File: config.mk
export PLATFORM = ihp-sg13g2
export DESIGN_NAME = interrupt_requester
export DESIGN_NICKNAME = d
export VERILOG_FILES = /design/src/rtl/int_pkg.sv /design/src/rtl/int_prio_encoder.sv /design/src/rtl/interrupt_requester.sv
export SDC_FILE = /design/constraint.sdc
export NUM_CORES = 1
export LEC_CHECK = 0
export BUFFER_PORTS_ARGS = -buffer_cell sg13g2_buf_2
export CORE_MARGIN = 30
export CORE_UTILIZATION = 30
export CTS_CLUSTER_SIZE = 8
export DETAILED_ROUTE_END_ITERATION = 7
export GPL_TIMING_DRIVEN = 0
export PLACE_DENSITY = 0.66
export REMOVE_ABC_BUFFERS = 1
export SLEW_MARGIN = 40
export SYNTH_ARGS = -nofsm -noshare
export SYNTH_HDL_FRONTEND = slang
export SYNTH_SLANG_ARGS = --single-unit
File: constraint.sdc
create_clock -name clock -period 1.5 [get_ports clock]
set_input_delay 0.15 -clock clock [delete_from_list [all_inputs] [get_ports clock]]
set_output_delay 0.15 -clock clock [all_outputs]
set_load 0.02 [all_outputs]
File: src/rtl/int_pkg.sv
// int_pkg: shared state type, source indices, register bit positions and vector defaults
package int_pkg;
  typedef enum logic {IDLE, REQ} state_e;
  localparam int SRC_IE0 = 0;
  localparam int SRC_TF0 = 1;
  localparam int SRC_IE1 = 2;
  localparam int SRC_TF1 = 3;
  localparam int SRC_SER = 4;
  localparam int NSRC = 5;
  localparam int IE_EA = 7;
  localparam logic [15:0] DEF_VEC_BASE = 16'h0003;
  localparam int DEF_VEC_STRIDE = 8;
  // timer flags and edge-mode externals are cleared by hardware on acceptance
  function automatic logic [NSRC-1:0] clr_mask(input logic [1:0] it);
    clr_mask = '0;
    clr_mask[SRC_IE0] = it[0];
    clr_mask[SRC_TF0] = 1'b1;
    clr_mask[SRC_IE1] = it[1];
    clr_mask[SRC_TF1] = 1'b1;
  endfunction
endpackage

File: src/rtl/int_prio_encoder.sv
// int_prio_encoder: in-service eligibility masking and two-group fixed-priority select
module int_prio_encoder
  import int_pkg::*;
(
  input  logic [NSRC-1:0] pending_i,
  input  logic [NSRC-1:0] ip_i,
  input  logic            isl_i,
  input  logic            ish_i,
  output logic            valid_o,
  output logic [2:0]      idx_o,
  output logic            level_o
);
  logic [NSRC-1:0] elig, hi, grp;
  assign elig = ish_i ? '0 : isl_i ? pending_i & ip_i : pending_i;
  assign hi = elig & ip_i;
  assign grp = |hi ? hi : elig & ~ip_i;
  assign valid_o = |elig;
  assign level_o = |hi;
  always_comb begin
    idx_o = '0;
    for (int i = NSRC - 1; i >= 0; i--) if (grp[i]) idx_o = 3'(i);
  end
endmodule

File: src/rtl/interrupt_requester.sv
// interrupt_requester: 8051 interrupt arbitration, int_req/int_ack initiator, two-level nesting
// Optional ack timeout enabled by defining INT_ACK_TIMEOUT_EN.
module interrupt_requester
  import int_pkg::*;
#(
  parameter logic [15:0] VEC_BASE   = DEF_VEC_BASE,
  parameter int          VEC_STRIDE = DEF_VEC_STRIDE
`ifdef INT_ACK_TIMEOUT_EN
  , parameter int        ACK_TIMEOUT = 16
`endif
) (
  input  logic        clock,
  input  logic        reset,
  input  logic [4:0]  irq_src,
  input  logic [1:0]  it,
  input  logic [7:0]  ie_reg,
  input  logic [7:0]  ip_reg,
  input  logic        int_ack,
  input  logic        reti,
  output logic        int_req,
  output logic [15:0] int_vec,
  output logic [2:0]  int_src,
  output logic [4:0]  clr_flag,
  output logic        timeout
);
  state_e      state_q;
  logic        req_q, lvl_q, hold_q, isl_q, ish_q, isl_d, ish_d;
  logic [15:0] vec_q;
  logic [2:0]  src_q, sel_idx;
  logic [4:0]  clr_q, pending;
  logic        sel_valid, sel_lvl, accept, expire;
  logic        unused_bits;
  assign unused_bits = ^{ie_reg[6:5], ip_reg[7:5]};
  assign pending = irq_src & ie_reg[4:0] & {5{ie_reg[IE_EA]}};
  assign accept = state_q == REQ && int_ack;
  // reti retires the most recent level first; an ack in the same cycle then claims its level
  assign ish_d = (accept && lvl_q) | (ish_q & ~reti);
  assign isl_d = (accept && !lvl_q) | (isl_q & ~(reti & ~ish_q));
  int_prio_encoder u_enc (
    .pending_i (pending),
    .ip_i      (ip_reg[4:0]),
    .isl_i     (isl_q),
    .ish_i     (ish_q),
    .valid_o   (sel_valid),
    .idx_o     (sel_idx),
    .level_o   (sel_lvl)
  );
  always_ff @(posedge clock) begin
    if (reset) begin
      state_q <= IDLE;
      req_q   <= 1'b0;
      vec_q   <= '0;
      src_q   <= '0;
      lvl_q   <= 1'b0;
      clr_q   <= '0;
      hold_q  <= 1'b0;
      isl_q   <= 1'b0;
      ish_q   <= 1'b0;
    end else begin
      clr_q  <= '0;
      hold_q <= 1'b0;
      isl_q  <= isl_d;
      ish_q  <= ish_d;
      if (state_q == IDLE) begin
        if (sel_valid && !hold_q) begin
          state_q <= REQ;
          req_q   <= 1'b1;
          src_q   <= sel_idx;
          lvl_q   <= sel_lvl;
          vec_q   <= VEC_BASE + 16'(VEC_STRIDE) * 16'(sel_idx);
        end
      end else if (int_ack) begin
        state_q <= IDLE;
        req_q   <= 1'b0;
        clr_q   <= clr_mask(it) & (5'b1 << src_q);
        hold_q  <= 1'b1;
      end else if (!pending[src_q] || expire) begin
        state_q <= IDLE;
        req_q   <= 1'b0;
      end
    end
  end
`ifdef INT_ACK_TIMEOUT_EN
  localparam int CW = $clog2(ACK_TIMEOUT) + 1;
  logic [CW-1:0] cnt_q;
  logic          to_q;
  assign expire = state_q == REQ && !int_ack && pending[src_q] && cnt_q == CW'(ACK_TIMEOUT - 1);
  always_ff @(posedge clock) begin
    if (reset) begin
      cnt_q <= '0;
      to_q  <= 1'b0;
    end else begin
      cnt_q <= (state_q == REQ && !int_ack) ? cnt_q + 1'b1 : '0;
      if (expire) to_q <= 1'b1;
    end
  end
  assign timeout = to_q;
`else
  assign expire  = 1'b0;
  assign timeout = 1'b0;
`endif
  assign int_req  = req_q;
  assign int_vec  = vec_q;
  assign int_src  = src_q;
  assign clr_flag = clr_q;
endmodule

==> impl_results.rst, run 1 <==
.. list-table::
   :header-rows: 1

   * - Metric
     - Value
   * - Top delay family on crit path
     - simple AND/OR/NAND/NOR gates
   * - Detailed Route Iter0 Violations
     - 42
   * - Number of violations of the max-capacitance limit
     - 0
   * - Placed wire-length estimate after detailed placement
     - between 3 and 4 mm
   * - Inserted tap cell count
     - 0
   * - CP required
     - 1.55 ns
   * - Die Span X
     - 134 um
   * - CTS tree
     - built
   * - Total wirelength of the detailed-routed design
     - ~4.3 mm
   * - Category of the most critical setup path
     - reg2reg
   * - Floorplan die area
     - 17900 um^2
   * - Clock transition at the registers of the reported paths
     - 0.05 ns
   * - Transition at the pin with the smallest max-transition slack
     - around 0.22 ns
   * - Buffers inserted during post-CTS setup optimization
     - 0
   * - Pwr dens
     - roughly 400 nW/um^2
   * - Final std cell area, no fill
     - 2040 um^2
   * - Max-slew violation count
     - 0
   * - Top cells by count, synth
     - buf_1 (18), dfrbpq_1 (14), nand2_1 (10), nand4_1 (9), inv_1 (8)
   * - Type of element launching the critical path
     - register
   * - Number of synthesized register bits
     - 14
   * - Initial antenna violation count
     - 0
   * - Setup WS pre-CTS
     - 0.143 ns
   * - Total Negative Setup Slacks
     - 0 ns
   * - Data arrival time of the critical path
     - around 1.4 ns
   * - Main synth FF type
     - dfrbpq_1
   * - Share of final-layout standard cells stronger than drive strength 1
     - between 20% and 30%
   * - Max VDD drop
     - 4070 uV
   * - Final routed DRC violation total
     - 0
   * - Area of the core
     - around 5200 um^2
   * - Row cnt
     - 19
   * - Vertical die dimension
     - 134 um
   * - Routed wire per std cell
     - approximately 26 um
   * - Gpl congestion
     - about 0.53
   * - Via/cell ratio
     - 5.07
   * - Via count
     - 837
   * - CP Capture Type
     - register
   * - Sequential share of power
     - 65.6%
   * - Final Hold Vio Count
     - 0
   * - Net Switching
     - 0.164 mW
   * - Period utilization
     - just under 90%
   * - Top post-synthesis cells by area
     - dfrbpq_1 (42%), buf_1 (8.0%), nand4_1 (6.0%), nand2_1 (4.5%), o21ai_1 (3.9%)
   * - Share of total power in combinational logic
     - 15.9%
   * - Achievable Freq
     - 766 MHz
   * - First-pass GRT wire length
     - 6.29 mm
   * - Via count of the first global-routing pass
     - 885
   * - Number of diodes
     - 0
   * - Final global-route overflow total
     - 0
   * - CTS buffer count
     - 3
   * - Total cell area at the placement stage
     - between 1500 and 2000 um^2
   * - Area growth, synth to finish
     - 25.2%
   * - Unique cell type count in the Yosys netlist
     - 24
   * - Final period demand of the worst path
     - about 1.3 ns
   * - Number of nets still failing antenna checks after routing
     - 0
   * - Number of top-level pins
     - 53
   * - Cell with the most instances after synthesis
     - buf_1
   * - Number of H-tree branching levels
     - 1
   * - Syn. warnings
     - 1
   * - Mean instance size in the synthesized netlist
     - about 14 um^2
   * - Initial core utilization
     - 31.0%
   * - Insertion delay of the later-clocked pin in the worst-skew pair
     - 0.17 ns
   * - Worst-path maximum fanout
     - 7
   * - Area leader, netlist
     - dfrbpq_1
   * - Port-buffer cells
     - 34
   * - Setup repair after global routing missed its margin
     - no
   * - Cts repair resizes
     - 0
   * - FF+latch area
     - about 690 um^2
   * - Result of the run
     - completed
   * - Sw Ratio
     - 20.1%
   * - Instance count of the mapped netlist
     - 119
   * - Final layout net count
     - 194
   * - Largest net degree at the start of global routing
     - 9
   * - Clock root cell
     - buf_4
   * - Largest stage delay on the critical path
     - 0.21 ns
   * - Pins over their fanout limit
     - 0
   * - Buffer depth of the longest clock path
     - 2
   * - Final setup fails
     - 0
   * - Proportion of synthesized chip area in sequential cells
     - between 40% and 50%
   * - Setup slack after layout
     - 0.194 ns
   * - Worst path bufs/invs
     - 0
   * - CTS Hold Buffers Added
     - 0
   * - Worst path slowest cell
     - dfrbpq_1
   * - Worst-path cell chain
     - nand2b_1, nor3_1, nor4_1, a21o_1, nand2b_1, a21o_1, o21ai_1
   * - CTS sink count
     - 14
   * - First drt pass iteration count
     - 4
   * - Global router's overall resource usage
     - approximately 3.3%
   * - Cell area after synthesis
     - 1630 um^2
   * - Power Internal
     - between 0.6 and 0.7 mW
   * - Worst clock skew on the final layout
     - about 0.00062 ns
   * - Worst Hold Class
     - in2reg
   * - Slew HR
     - between 90 and 100%
   * - Area occupied by multi-input gates
     - 737 um^2
   * - Area share of the largest cell type after synthesis
     - approximately 42%
   * - Number of fill cells in the layout
     - 363
   * - Leakage power
     - 204 nW
   * - Proportion of power drawn by the clock network
     - 18.5%
## worst register-to-register path: cells and delay by family (launching register included)
| kind | cells | stage delay (ns) |
|---|---|---|
| simple gates | 4 | 0.53 |
| flops | 1 | 0.21 |
| compound gates | 3 | 0.43 |
## layer usage
metal / vias to the layer above / track usage (%) / routed length, um / share of wire, %
Metal5: - / 0 / 0 / 0
Metal4: 0 / 0 / 31 / 0.72
Metal2: 357 / 8.83 / 2570 / 60
Metal3: 8 / 4.79 / 1700 / 40
Metal1: 472 / - / - / -
## cells in the final DEF (no fill, tap or decap), types with 2 or more instances in the layout
| cell | count |
|---|---|
| buf_2 | 34 |
| dfrbpq_1 | 14 |
| tiehi | 14 |
| tielo | 13 |
| nand2_1 | 10 |
| nand4_1 | 9 |
| inv_1 | 8 |
| o21ai_1 | 7 |
| a21oi_1 | 6 |
| nor2b_1 | 6 |
| nand2b_1 | 5 |
| nor2_1 | 5 |
| nand3_1 | 4 |
| nor3_1 | 4 |
| a21o_1 | 4 |
| nand3b_1 | 3 |
| nor4_1 | 3 |
| or2_1 | 3 |
| buf_4 | 3 |
| buf_1 | 3 |
| and4_1 | 2 |
| a22oi_1 | 2 |
## logic make-up after synthesis
logic type | share of synthesized area [%]
other | 0.893
buffers and inverters | 11.6
flip-flops | 42.2
AND/OR/NAND/NOR | 32.7
AO/OA/AOI/OAI | 12.6
## final cells by class
| class | count | share of cell area, % |
|---|---|---|
| tie | 27 | 9.63 |
| multi-input combinational | 76 | 36.2 |
| clock buffer | 3 | 2.14 |
| sequential | 14 | 33.7 |
| inverter | 8 | 2.14 |
| timing repair buffer | 37 | 16.2 |
## worst paths after layout
| kind | from | endpoint | slack (ns) | cells past startpoint |
|---|---|---|---|---|
| max reg2reg | ish_q | int_src[2] | 0.19 | 7 |
| max | ish_q | int_src[2] | 0.19 | 7 |
| min reg2reg | int_vec[1] | int_vec[1] | 0.31 | 2 |
| min | it[0] | clr_flag[0] | 0.13 | 3 |
## registers in the layout, indices dropped and copies added, names as in the netlist
| register | count |
|---|---|
| clr_flag | 4 |
| int_src | 3 |
| hold_q | 1 |
| int_req | 1 |
| int_vec | 1 |
| ish_q | 1 |
| isl_q | 1 |
| lvl_q | 1 |
| state_q | 1 |
## power groups by stage
| stage | logic, mW | registers [mW] | clock network (mW) |
|---|---|---|---|
| 2_1_floorplan | 0.0650 | 0.549 | 0 |
| 3_3_place_gp | 0.122 | 0.542 | 0 |
| 3_5_place_dp | 0.128 | 0.541 | 0 |
| 4_1_cts | 0.128 | 0.534 | 0.153 |
| 5_1_grt | 0.146 | 0.534 | 0.166 |
| 6_report | 0.129 | 0.533 | 0.150 |
## stage by stage
| stage | util (%) | hold slack, ns | power, mW | std cells |
|---|---|---|---|---|
| 6_report | 38.9 | 0.133 | 0.813 | 165 |
| 2_1_floorplan | - | 0.203 | 0.615 | 125 |
| 3_5_place_dp | 38.0 | 0.299 | 0.668 | 162 |
| 3_3_place_gp | 37.6 | 0.290 | 0.664 | 159 |
| 5_1_grt | 38.9 | 0.130 | 0.845 | 165 |
| 4_1_cts | 38.9 | 0.130 | 0.814 | 165 |
Note: power is estimated with default switching activity, not from simulation.
==> run 2: changes to the inputs <==
--- a/config.mk
+++ b/config.mk
@@ -5,13 +5,14 @@
 export SDC_FILE = /design/constraint.sdc
 export NUM_CORES = 1
 export LEC_CHECK = 0
+export ABC_AREA = 1
 export BUFFER_PORTS_ARGS = -buffer_cell sg13g2_buf_2
 export CORE_MARGIN = 30
 export CORE_UTILIZATION = 30
 export CTS_CLUSTER_SIZE = 8
 export DETAILED_ROUTE_END_ITERATION = 7
 export GPL_TIMING_DRIVEN = 0
-export PLACE_DENSITY = 0.66
+export PLACE_DENSITY = 0.64
 export REMOVE_ABC_BUFFERS = 1
 export SLEW_MARGIN = 40
 export SYNTH_ARGS = -nofsm -noshare
==> run 2 against run 1 <==
Net effect:
- fmax rose by 5.7%
- first-iteration DRC count up 14%
- synthesized cell count increased by 31%
- cell count is 22% higher
- clock power decreased by 5%
- die area grew 6.6%
- hold slack got worse by 0.011 ns
- power up 2.0%
- via count is 14% higher
==> impl_results.rst, run 2 <==
.. list-table::
   :header-rows: 1

   * - Metric
     - Value
   * - Result of the run
     - completed
   * - Setup repair after global routing missed its margin
     - no
   * - Largest net degree at the start of global routing
     - 9
   * - Via count
     - about 960
   * - Final Hold Vio Count
     - 0
   * - Insertion delay of the later-clocked pin in the worst-skew pair
     - 0.17 ns
   * - Power Internal
     - roughly 0.66 mW
   * - Cts repair resizes
     - 0
   * - Leakage power
     - 230 nW
   * - Area leader, netlist
     - dfrbpq_1
   * - Port-buffer cells
     - 34
   * - Most frequent CP cell
     - nor2_1
   * - Pins over their fanout limit
     - 0
   * - Final routed DRC violation total
     - 0
   * - Initial antenna violation count
     - 0
   * - First-pass GRT wire length
     - 6.43 mm
   * - Data arrival time of the critical path
     - 1.29 ns
   * - Die Span X
     - roughly 140 um
   * - Mean instance size in the synthesized netlist
     - 11.7 um^2
   * - Share of total power in combinational logic
     - 17.8%
   * - Main synth FF type
     - dfrbpq_1
   * - Non-filler instance count after layout
     - 201
   * - Net Switching
     - 0.174 mW
   * - Register-to-register path setup slack
     - roughly 0.26 ns
   * - Number of H-tree branching levels
     - 1
   * - Worst-path cell chain
     - inv_1, o21ai_1, nor2_1, nand2_1, nand3_1, nor2_1, nor2_1, nand3_1, a21oi_1
   * - Cell with the most instances after synthesis
     - nand2_1
   * - Top cells by count, synth
     - nand2_1 (28), inv_1 (20), buf_1 (17), nand3_1 (15), dfrbpq_1 (14)
   * - Largest stage delay on the critical path
     - 0.25 ns
   * - Min-Delay Startpoint
     - it[0]
   * - Number of synthesized register bits
     - 14
   * - Period utilization
     - 82.4%
   * - Number of diodes
     - 0
   * - Initial core utilization
     - 31.2%
   * - Most common library cell in the layout ignoring fill and taps
     - buf_2
   * - Buffers inserted during post-CTS setup optimization
     - 0
   * - Terminating pin of the worst hold path
     - clr_flag[0]
   * - Syn. warnings
     - 1
   * - Instance count of the mapped netlist
     - 156
   * - Max VDD drop
     - about 2700 uV
   * - Worst-case reg-to-reg path depth
     - 9
   * - Floorplan die area
     - 19000 um^2
   * - Gpl congestion
     - 0.500
   * - Flip-flop count of the largest register after layout
     - 4
   * - Total wirelength of the detailed-routed design
     - 4.31 mm
   * - Clock root cell
     - buf_4
   * - Worst-path maximum fanout
     - 8
   * - Worst Hold Class
     - in2reg
   * - Number of violations of the max-capacitance limit
     - 0
   * - Share of the core filled with cells
     - a little under two fifths
   * - First drt pass iteration count
     - 4
   * - Start of the worst register-to-register path
     - isl_q
   * - Clock transition at the registers of the reported paths
     - 0.05 ns
   * - Share of final-layout standard cells stronger than drive strength 1
     - about 23%
   * - CP required
     - 1.55 ns
   * - CTS Hold Buffers Added
     - 0
   * - Number of top-level pins
     - 53
   * - Top library cells by usage in the layout, fill and taps aside
     - buf_2 (34), nand2_1 (28), inv_1 (20), nand3_1 (15)
   * - Proportion of power drawn by the clock network
     - 17.2%
   * - Final std cell area, no fill
     - 2230 um^2
   * - Final global-route overflow total
     - 0
   * - Sequential share of power
     - 64.9%
   * - Number of nets still failing antenna checks after routing
     - 0
   * - Pwr dens
     - roughly 370 nW/um^2
   * - Worst Hold Path Cells
     - 3
   * - Total cell area at the placement stage
     - ~2200 um^2
   * - Row cnt
     - 20
   * - Cell area after synthesis
     - 1820 um^2
   * - Proportion of synthesized chip area in sequential cells
     - 37.6%
   * - Area share of the largest cell type after synthesis
     - 37.6%
   * - Max-slew violation count
     - 0
   * - Category of the most critical setup path
     - reg2reg
   * - Achievable Freq
     - 809 MHz
   * - Area of the core
     - 5840 um^2
   * - Dpl cells
     - 198
   * - Sw Ratio
     - 21.0%
   * - Unique cell type count in the Yosys netlist
     - 20
   * - Detailed Route Iter0 Violations
     - 48
   * - Transition at the pin with the smallest max-transition slack
     - 0.201 ns
   * - Buffer depth of the longest clock path
     - 2
   * - Placed wire-length estimate after detailed placement
     - 3.81 mm
   * - Vertical die dimension
     - approximately 140 um
   * - CTS sink count
     - 14
   * - Final layout net count
     - 230
   * - Inserted tap cell count
     - 0
   * - Area growth, synth to finish
     - 22.5%
   * - Total Negative Setup Slacks
     - 0 ns
   * - Worst path slowest cell
     - dfrbpq_1
   * - Type of element launching the critical path
     - register
   * - CP Capture Type
     - register
   * - Reg-to-reg critical path endpoint
     - int_src[2]
   * - Final setup fails
     - 0
   * - Via/cell ratio
     - 4.76
   * - CTS buffer count
     - 3
   * - Global router's overall resource usage
     - under 10%
   * - Worst clock skew on the final layout
     - roughly 0.0017 ns
   * - Top post-synthesis cells by area
     - dfrbpq_1 (38%), nand2_1 (11%), nand3_1 (7.5%), buf_1 (6.8%), inv_1 (6.0%)
   * - Slew HR
     - about nine tenths
   * - Final period demand of the worst path
     - 1.24 ns
   * - Via count of the first global-routing pass
     - between 900 and 1000
   * - Routed wire per std cell
     - 21.4 um
   * - CTS tree
     - built
==> run 2: kinds of logic (layout without fill, tap and decap cells) <==
group                  after synthesis  in the layout  share of synthesized area [%]
buffers and inverters               38             58                           13.1
AND/OR/NAND/NOR                     78             78                           36.3
AO/OA/AOI/OAI                       24             24                           12.1
flip-flops                          14             14                           37.6
other                                2             27                          0.796
==> run 2: worst max path at each step <==
stage / startpoint / to / slack [ns] / depth (start not counted)
3_5_place_dp: ie_reg[7] / int_src[2] / 0.25 / 11
4_1_cts: isl_q / int_src[0] / 0.27 / 9
2_1_floorplan: isl_q / int_src[2] / 0.47 / 9
5_1_grt: isl_q / int_src[2] / 0.11 / 9
3_3_place_gp: ie_reg[7] / int_src[2] / 0.24 / 11
6_report: isl_q / int_src[2] / 0.26 / 9
==> run 2: cell type report <==
| class | instances | area (um^2) |
|---|---|---|
| flip-flops and latches | 14 | 686 |
| fillers | 401 | 3610 |
| inverters | 21 | 116 |
| clock buffers | 3 | 43.5 |
| multi-input cells | 102 | 884 |
| tie cells | 27 | 196 |
| repair buffers | 34 | 308 |
==> run 2: power by group through the flow <==
stage	clock network, mW	registers (mW)	logic (mW)
after detailed placement	0	0.545	0.147
after CTS	0.149	0.538	0.148
after global placement	0	0.545	0.146
after floorplan	0	0.554	0.0829
final	0.143	0.538	0.148
after global routing	0.162	0.539	0.167
==> run 2: critical path, delay by kind of cell (launching register included) <==
family	cells	cell delay (ns)
AND/OR/NAND/NOR	6	0.63
flip-flops	1	0.25
AO/OA/AOI/OAI	2	0.15
buffers and inverters	1	0.10
==> run 2: metrics by stage <==
| step | hold WS [ns] | power (mW) | worst slack [ns] |
|---|---|---|---|
| final | 0.123 | 0.829 | 0.264 |
| after floorplan | 0.203 | 0.637 | 0.471 |
| after detailed placement | 0.269 | 0.692 | 0.253 |
| after global routing | 0.119 | 0.867 | 0.109 |
| after CTS | 0.118 | 0.835 | 0.268 |
| after global placement | 0.273 | 0.691 | 0.235 |
==> run 2: layer usage <==
metal | global-route usage, % | vias up | routed length (um) | share of wire, %
Metal1 | - | 557 | - | -
Metal2 | 8.18 | 392 | 2580 | 60
Metal3 | 4.40 | 8 | 1710 | 40
Metal4 | 0 | 0 | 20 | 0.46
Metal5 | 0 | - | 0 | 0
==> run 3: changes to the inputs <==
--- a/config.mk
+++ b/config.mk
@@ -5,14 +5,14 @@
 export SDC_FILE = /design/constraint.sdc
 export NUM_CORES = 1
 export LEC_CHECK = 0
-export ABC_AREA = 1
+export ABC_AREA = 0
 export BUFFER_PORTS_ARGS = -buffer_cell sg13g2_buf_2
 export CORE_MARGIN = 30
 export CORE_UTILIZATION = 30
 export CTS_CLUSTER_SIZE = 8
 export DETAILED_ROUTE_END_ITERATION = 7
 export GPL_TIMING_DRIVEN = 0
-export PLACE_DENSITY = 0.64
+export PLACE_DENSITY = 0.68
 export REMOVE_ABC_BUFFERS = 1
 export SLEW_MARGIN = 40
 export SYNTH_ARGS = -nofsm -noshare
==> constraint.sdc (replaced) <==
create_clock -name clock -period 1 [get_ports clock]
set_input_delay 0.1 -clock clock [delete_from_list [all_inputs] [get_ports clock]]
set_output_delay 0.1 -clock clock [all_outputs]
set_load 0.02 [all_outputs]
==> run 3 against run 2 <==
Net effect:
- the run now ends with setup timing unresolved
- largest power group unchanged
- non-clock buffer count rose by 20
- setup slack worse by 0.46 ns
- sequential cell count did not move
- sequential power rose by 49%
- cell count shrank 9.5%
- power increased by 53%
- first-iteration DRC count decreased by 17%
- largest cell class unchanged
- hold slack worse by 0.042 ns
- critical path depth down 1
==> impl_results.rst, run 3 (synthesis results as in run 1) <==
.. list-table::
   :header-rows: 1

   * - Metric
     - Value
   * - Final global-route overflow total
     - 0
   * - Buffer depth of the longest clock path
     - 2
   * - Slew HR
     - about nine tenths
   * - Number of top-level pins
     - between 50 and 60
   * - Row cnt
     - 19
   * - CTS Hold Buffers Added
     - 0
   * - Die Span X
     - 134 um
   * - Largest net degree at the start of global routing
     - 9
   * - Data arrival time of the critical path
     - about 1.2 ns
   * - Setup slack after layout
     - -0.192 ns
   * - Area occupied by multi-input gates
     - slightly below 800 um^2
   * - Placed wire-length estimate after detailed placement
     - 3.62 mm
   * - Total Negative Setup Slacks
     - -0.964 ns
   * - Most common library cell in the layout ignoring fill and taps
     - buf_2
   * - Setup WS pre-CTS
     - -0.328 ns
   * - Final period demand of the worst path
     - 1.19 ns
   * - Setup repair after global routing missed its margin
     - yes
   * - First drt pass iteration count
     - 4
   * - Final setup fails
     - 7
   * - Gpl congestion
     - approximately 0.53
   * - CP Capture Type
     - register
   * - Via count
     - 881
   * - Layer with the highest usage after global routing
     - Metal2
   * - Number of diodes
     - 0
   * - Detail Route Metal4 WL
     - 14 um
   * - Initial antenna violation count
     - 0
   * - Initial core utilization
     - 31.0%
   * - Wl on Metal2
     - 2.50 mm
   * - Worst clock skew on the final layout
     - 0.00136 ns
   * - Vertical die dimension
     - 134 um
   * - Final layout net count
     - about 210
   * - Share of the core filled with cells
     - 43.2%
   * - CP required
     - roughly 1.1 ns
   * - Final Hold Vio Count
     - 0
   * - Pwr dens
     - ~560 nW/um^2
   * - CTS tree
     - built
   * - Pins over their fanout limit
     - 0
   * - Insertion delay of the later-clocked pin in the worst-skew pair
     - around 0.18 ns
   * - Period utilization
     - 119%
   * - Area of the core
     - 5240 um^2
   * - Total wirelength of the detailed-routed design
     - approximately 4.3 mm
   * - Final std cell area, no fill
     - about 2300 um^2
   * - Clock transition at the registers of the reported paths
     - 0.05 ns
   * - Floorplan die area
     - 17900 um^2
   * - Metal3 track demand over resource in global routing
     - 5.27%
   * - Number of nets still failing antenna checks after routing
     - 0
   * - Global router's overall resource usage
     - 3.36%
   * - Max VDD drop
     - 5610 uV
   * - Number of fill cells in the layout
     - 339
   * - Routed wire per std cell
     - 23.6 um
   * - Achievable Freq
     - 839 MHz
   * - Worst Hold Class
     - in2reg
   * - Violated checks
     - setup timing
   * - Metal2 Use GR
     - 8.52%
   * - Total cell area at the placement stage
     - 1990 um^2
   * - First-pass GRT wire length
     - between 6 and 7 mm
   * - CTS buffer count
     - 3
   * - Total design power
     - 1.27 mW
   * - Number of H-tree branching levels
     - 1
   * - Flip-flop count of the largest register after layout
     - 4
   * - CTS sink count
     - 14
   * - Type of element launching the critical path
     - register
   * - FF+latch area
     - 693 um^2
   * - Top library cells by usage in the layout, fill and taps aside
     - buf_2 (37), buf_1 (15), tiehi (14), tielo (13)
   * - Routed Metal3 length
     - 1.78 mm
   * - Final routed DRC violation total
     - 0
   * - Detailed Route Iter0 Violations
     - 40
   * - Area growth, synth to finish
     - 39.2%
   * - Inserted tap cell count
     - 0
   * - Max-slew violation count
     - 0
   * - Share of final-layout standard cells stronger than drive strength 1
     - 31.3%
   * - Category of the most critical setup path
     - reg2reg
   * - Number of violations of the max-capacitance limit
     - 0
   * - Transition at the pin with the smallest max-transition slack
     - 0.203 ns
   * - Leakage power
     - 193 nW
   * - Port-buffer cells
     - 34
   * - Fraction of Metal4 tracks used by global routing
     - 0%
   * - Result of the run
     - complete, but fails checks
   * - Clock root cell
     - buf_4
   * - Via count of the first global-routing pass
     - 944
   * - Via/cell ratio
     - 4.84
   * - Worst-path maximum fanout
     - 5
-- run 3: metrics by stage --
step	cells	hold WS (ns)
floorplan	125	0.153
global placement	159	0.263
detailed placement	162	0.267
CTS	180	0.0752
global route	182	0.0732
finish	182	0.0811
-- run 3: worst max-delay path, cell delays in order (launching register included) --
cell	delay, ns
dfrbpq_2	0.20
nor2b_2	0.10
buf_1	0.10
and4_1	0.16
nor4_2	0.05
a21o_2	0.15
nand2b_1	0.10
a21o_1	0.14
o21ai_1	0.08
-- run 3: layer usage --
layer / share of wire [%] / vias up
Metal1: - / 508
Metal2: 58 / 366
Metal3: 41 / 7
Metal4: 0.33 / 0
Metal5: 0 / -
-- run 3: worst paths after layout --
kind / from / slack, ns / cells after the start / end
max: ish_q / -0.19 / 8 / int_src[2]
min: it[0] / 0.08 / 3 / clr_flag[0]
max reg2reg: ish_q / -0.19 / 8 / int_src[2]
min reg2reg: lvl_q / 0.29 / 1 / isl_q
-- run 3: area by class of cell --
| cell class | instances | area share [%] |
|---|---|---|
| Multi-Input combinational cell | 76 | 35.1 |
| Sequential cell | 14 | 30.6 |
| Timing Repair Buffer | 54 | 21.7 |
| Tie cell | 27 | 8.66 |
| Clock buffer | 3 | 1.92 |
| Inverter | 8 | 1.92 |
-- run 3: repair_timing --
| item | CTS | global route |
|---|---|---|
| gates cloned | 0 | 0 |
| hold endpoints to repair | 0 | 0 |
| setup endpoints to repair | 7 | 7 |
| setup buffers | 15 | 3 |
| pin swaps | 20 | 5 |
| gates resized for setup | 18 | 6 |
-- run 3: report_power, final --
group          total (mW)  internal, mW  switching [mW]
combinational       0.240         0.108           0.132
sequential          0.802         0.789          0.0125
clock               0.225         0.111           0.114
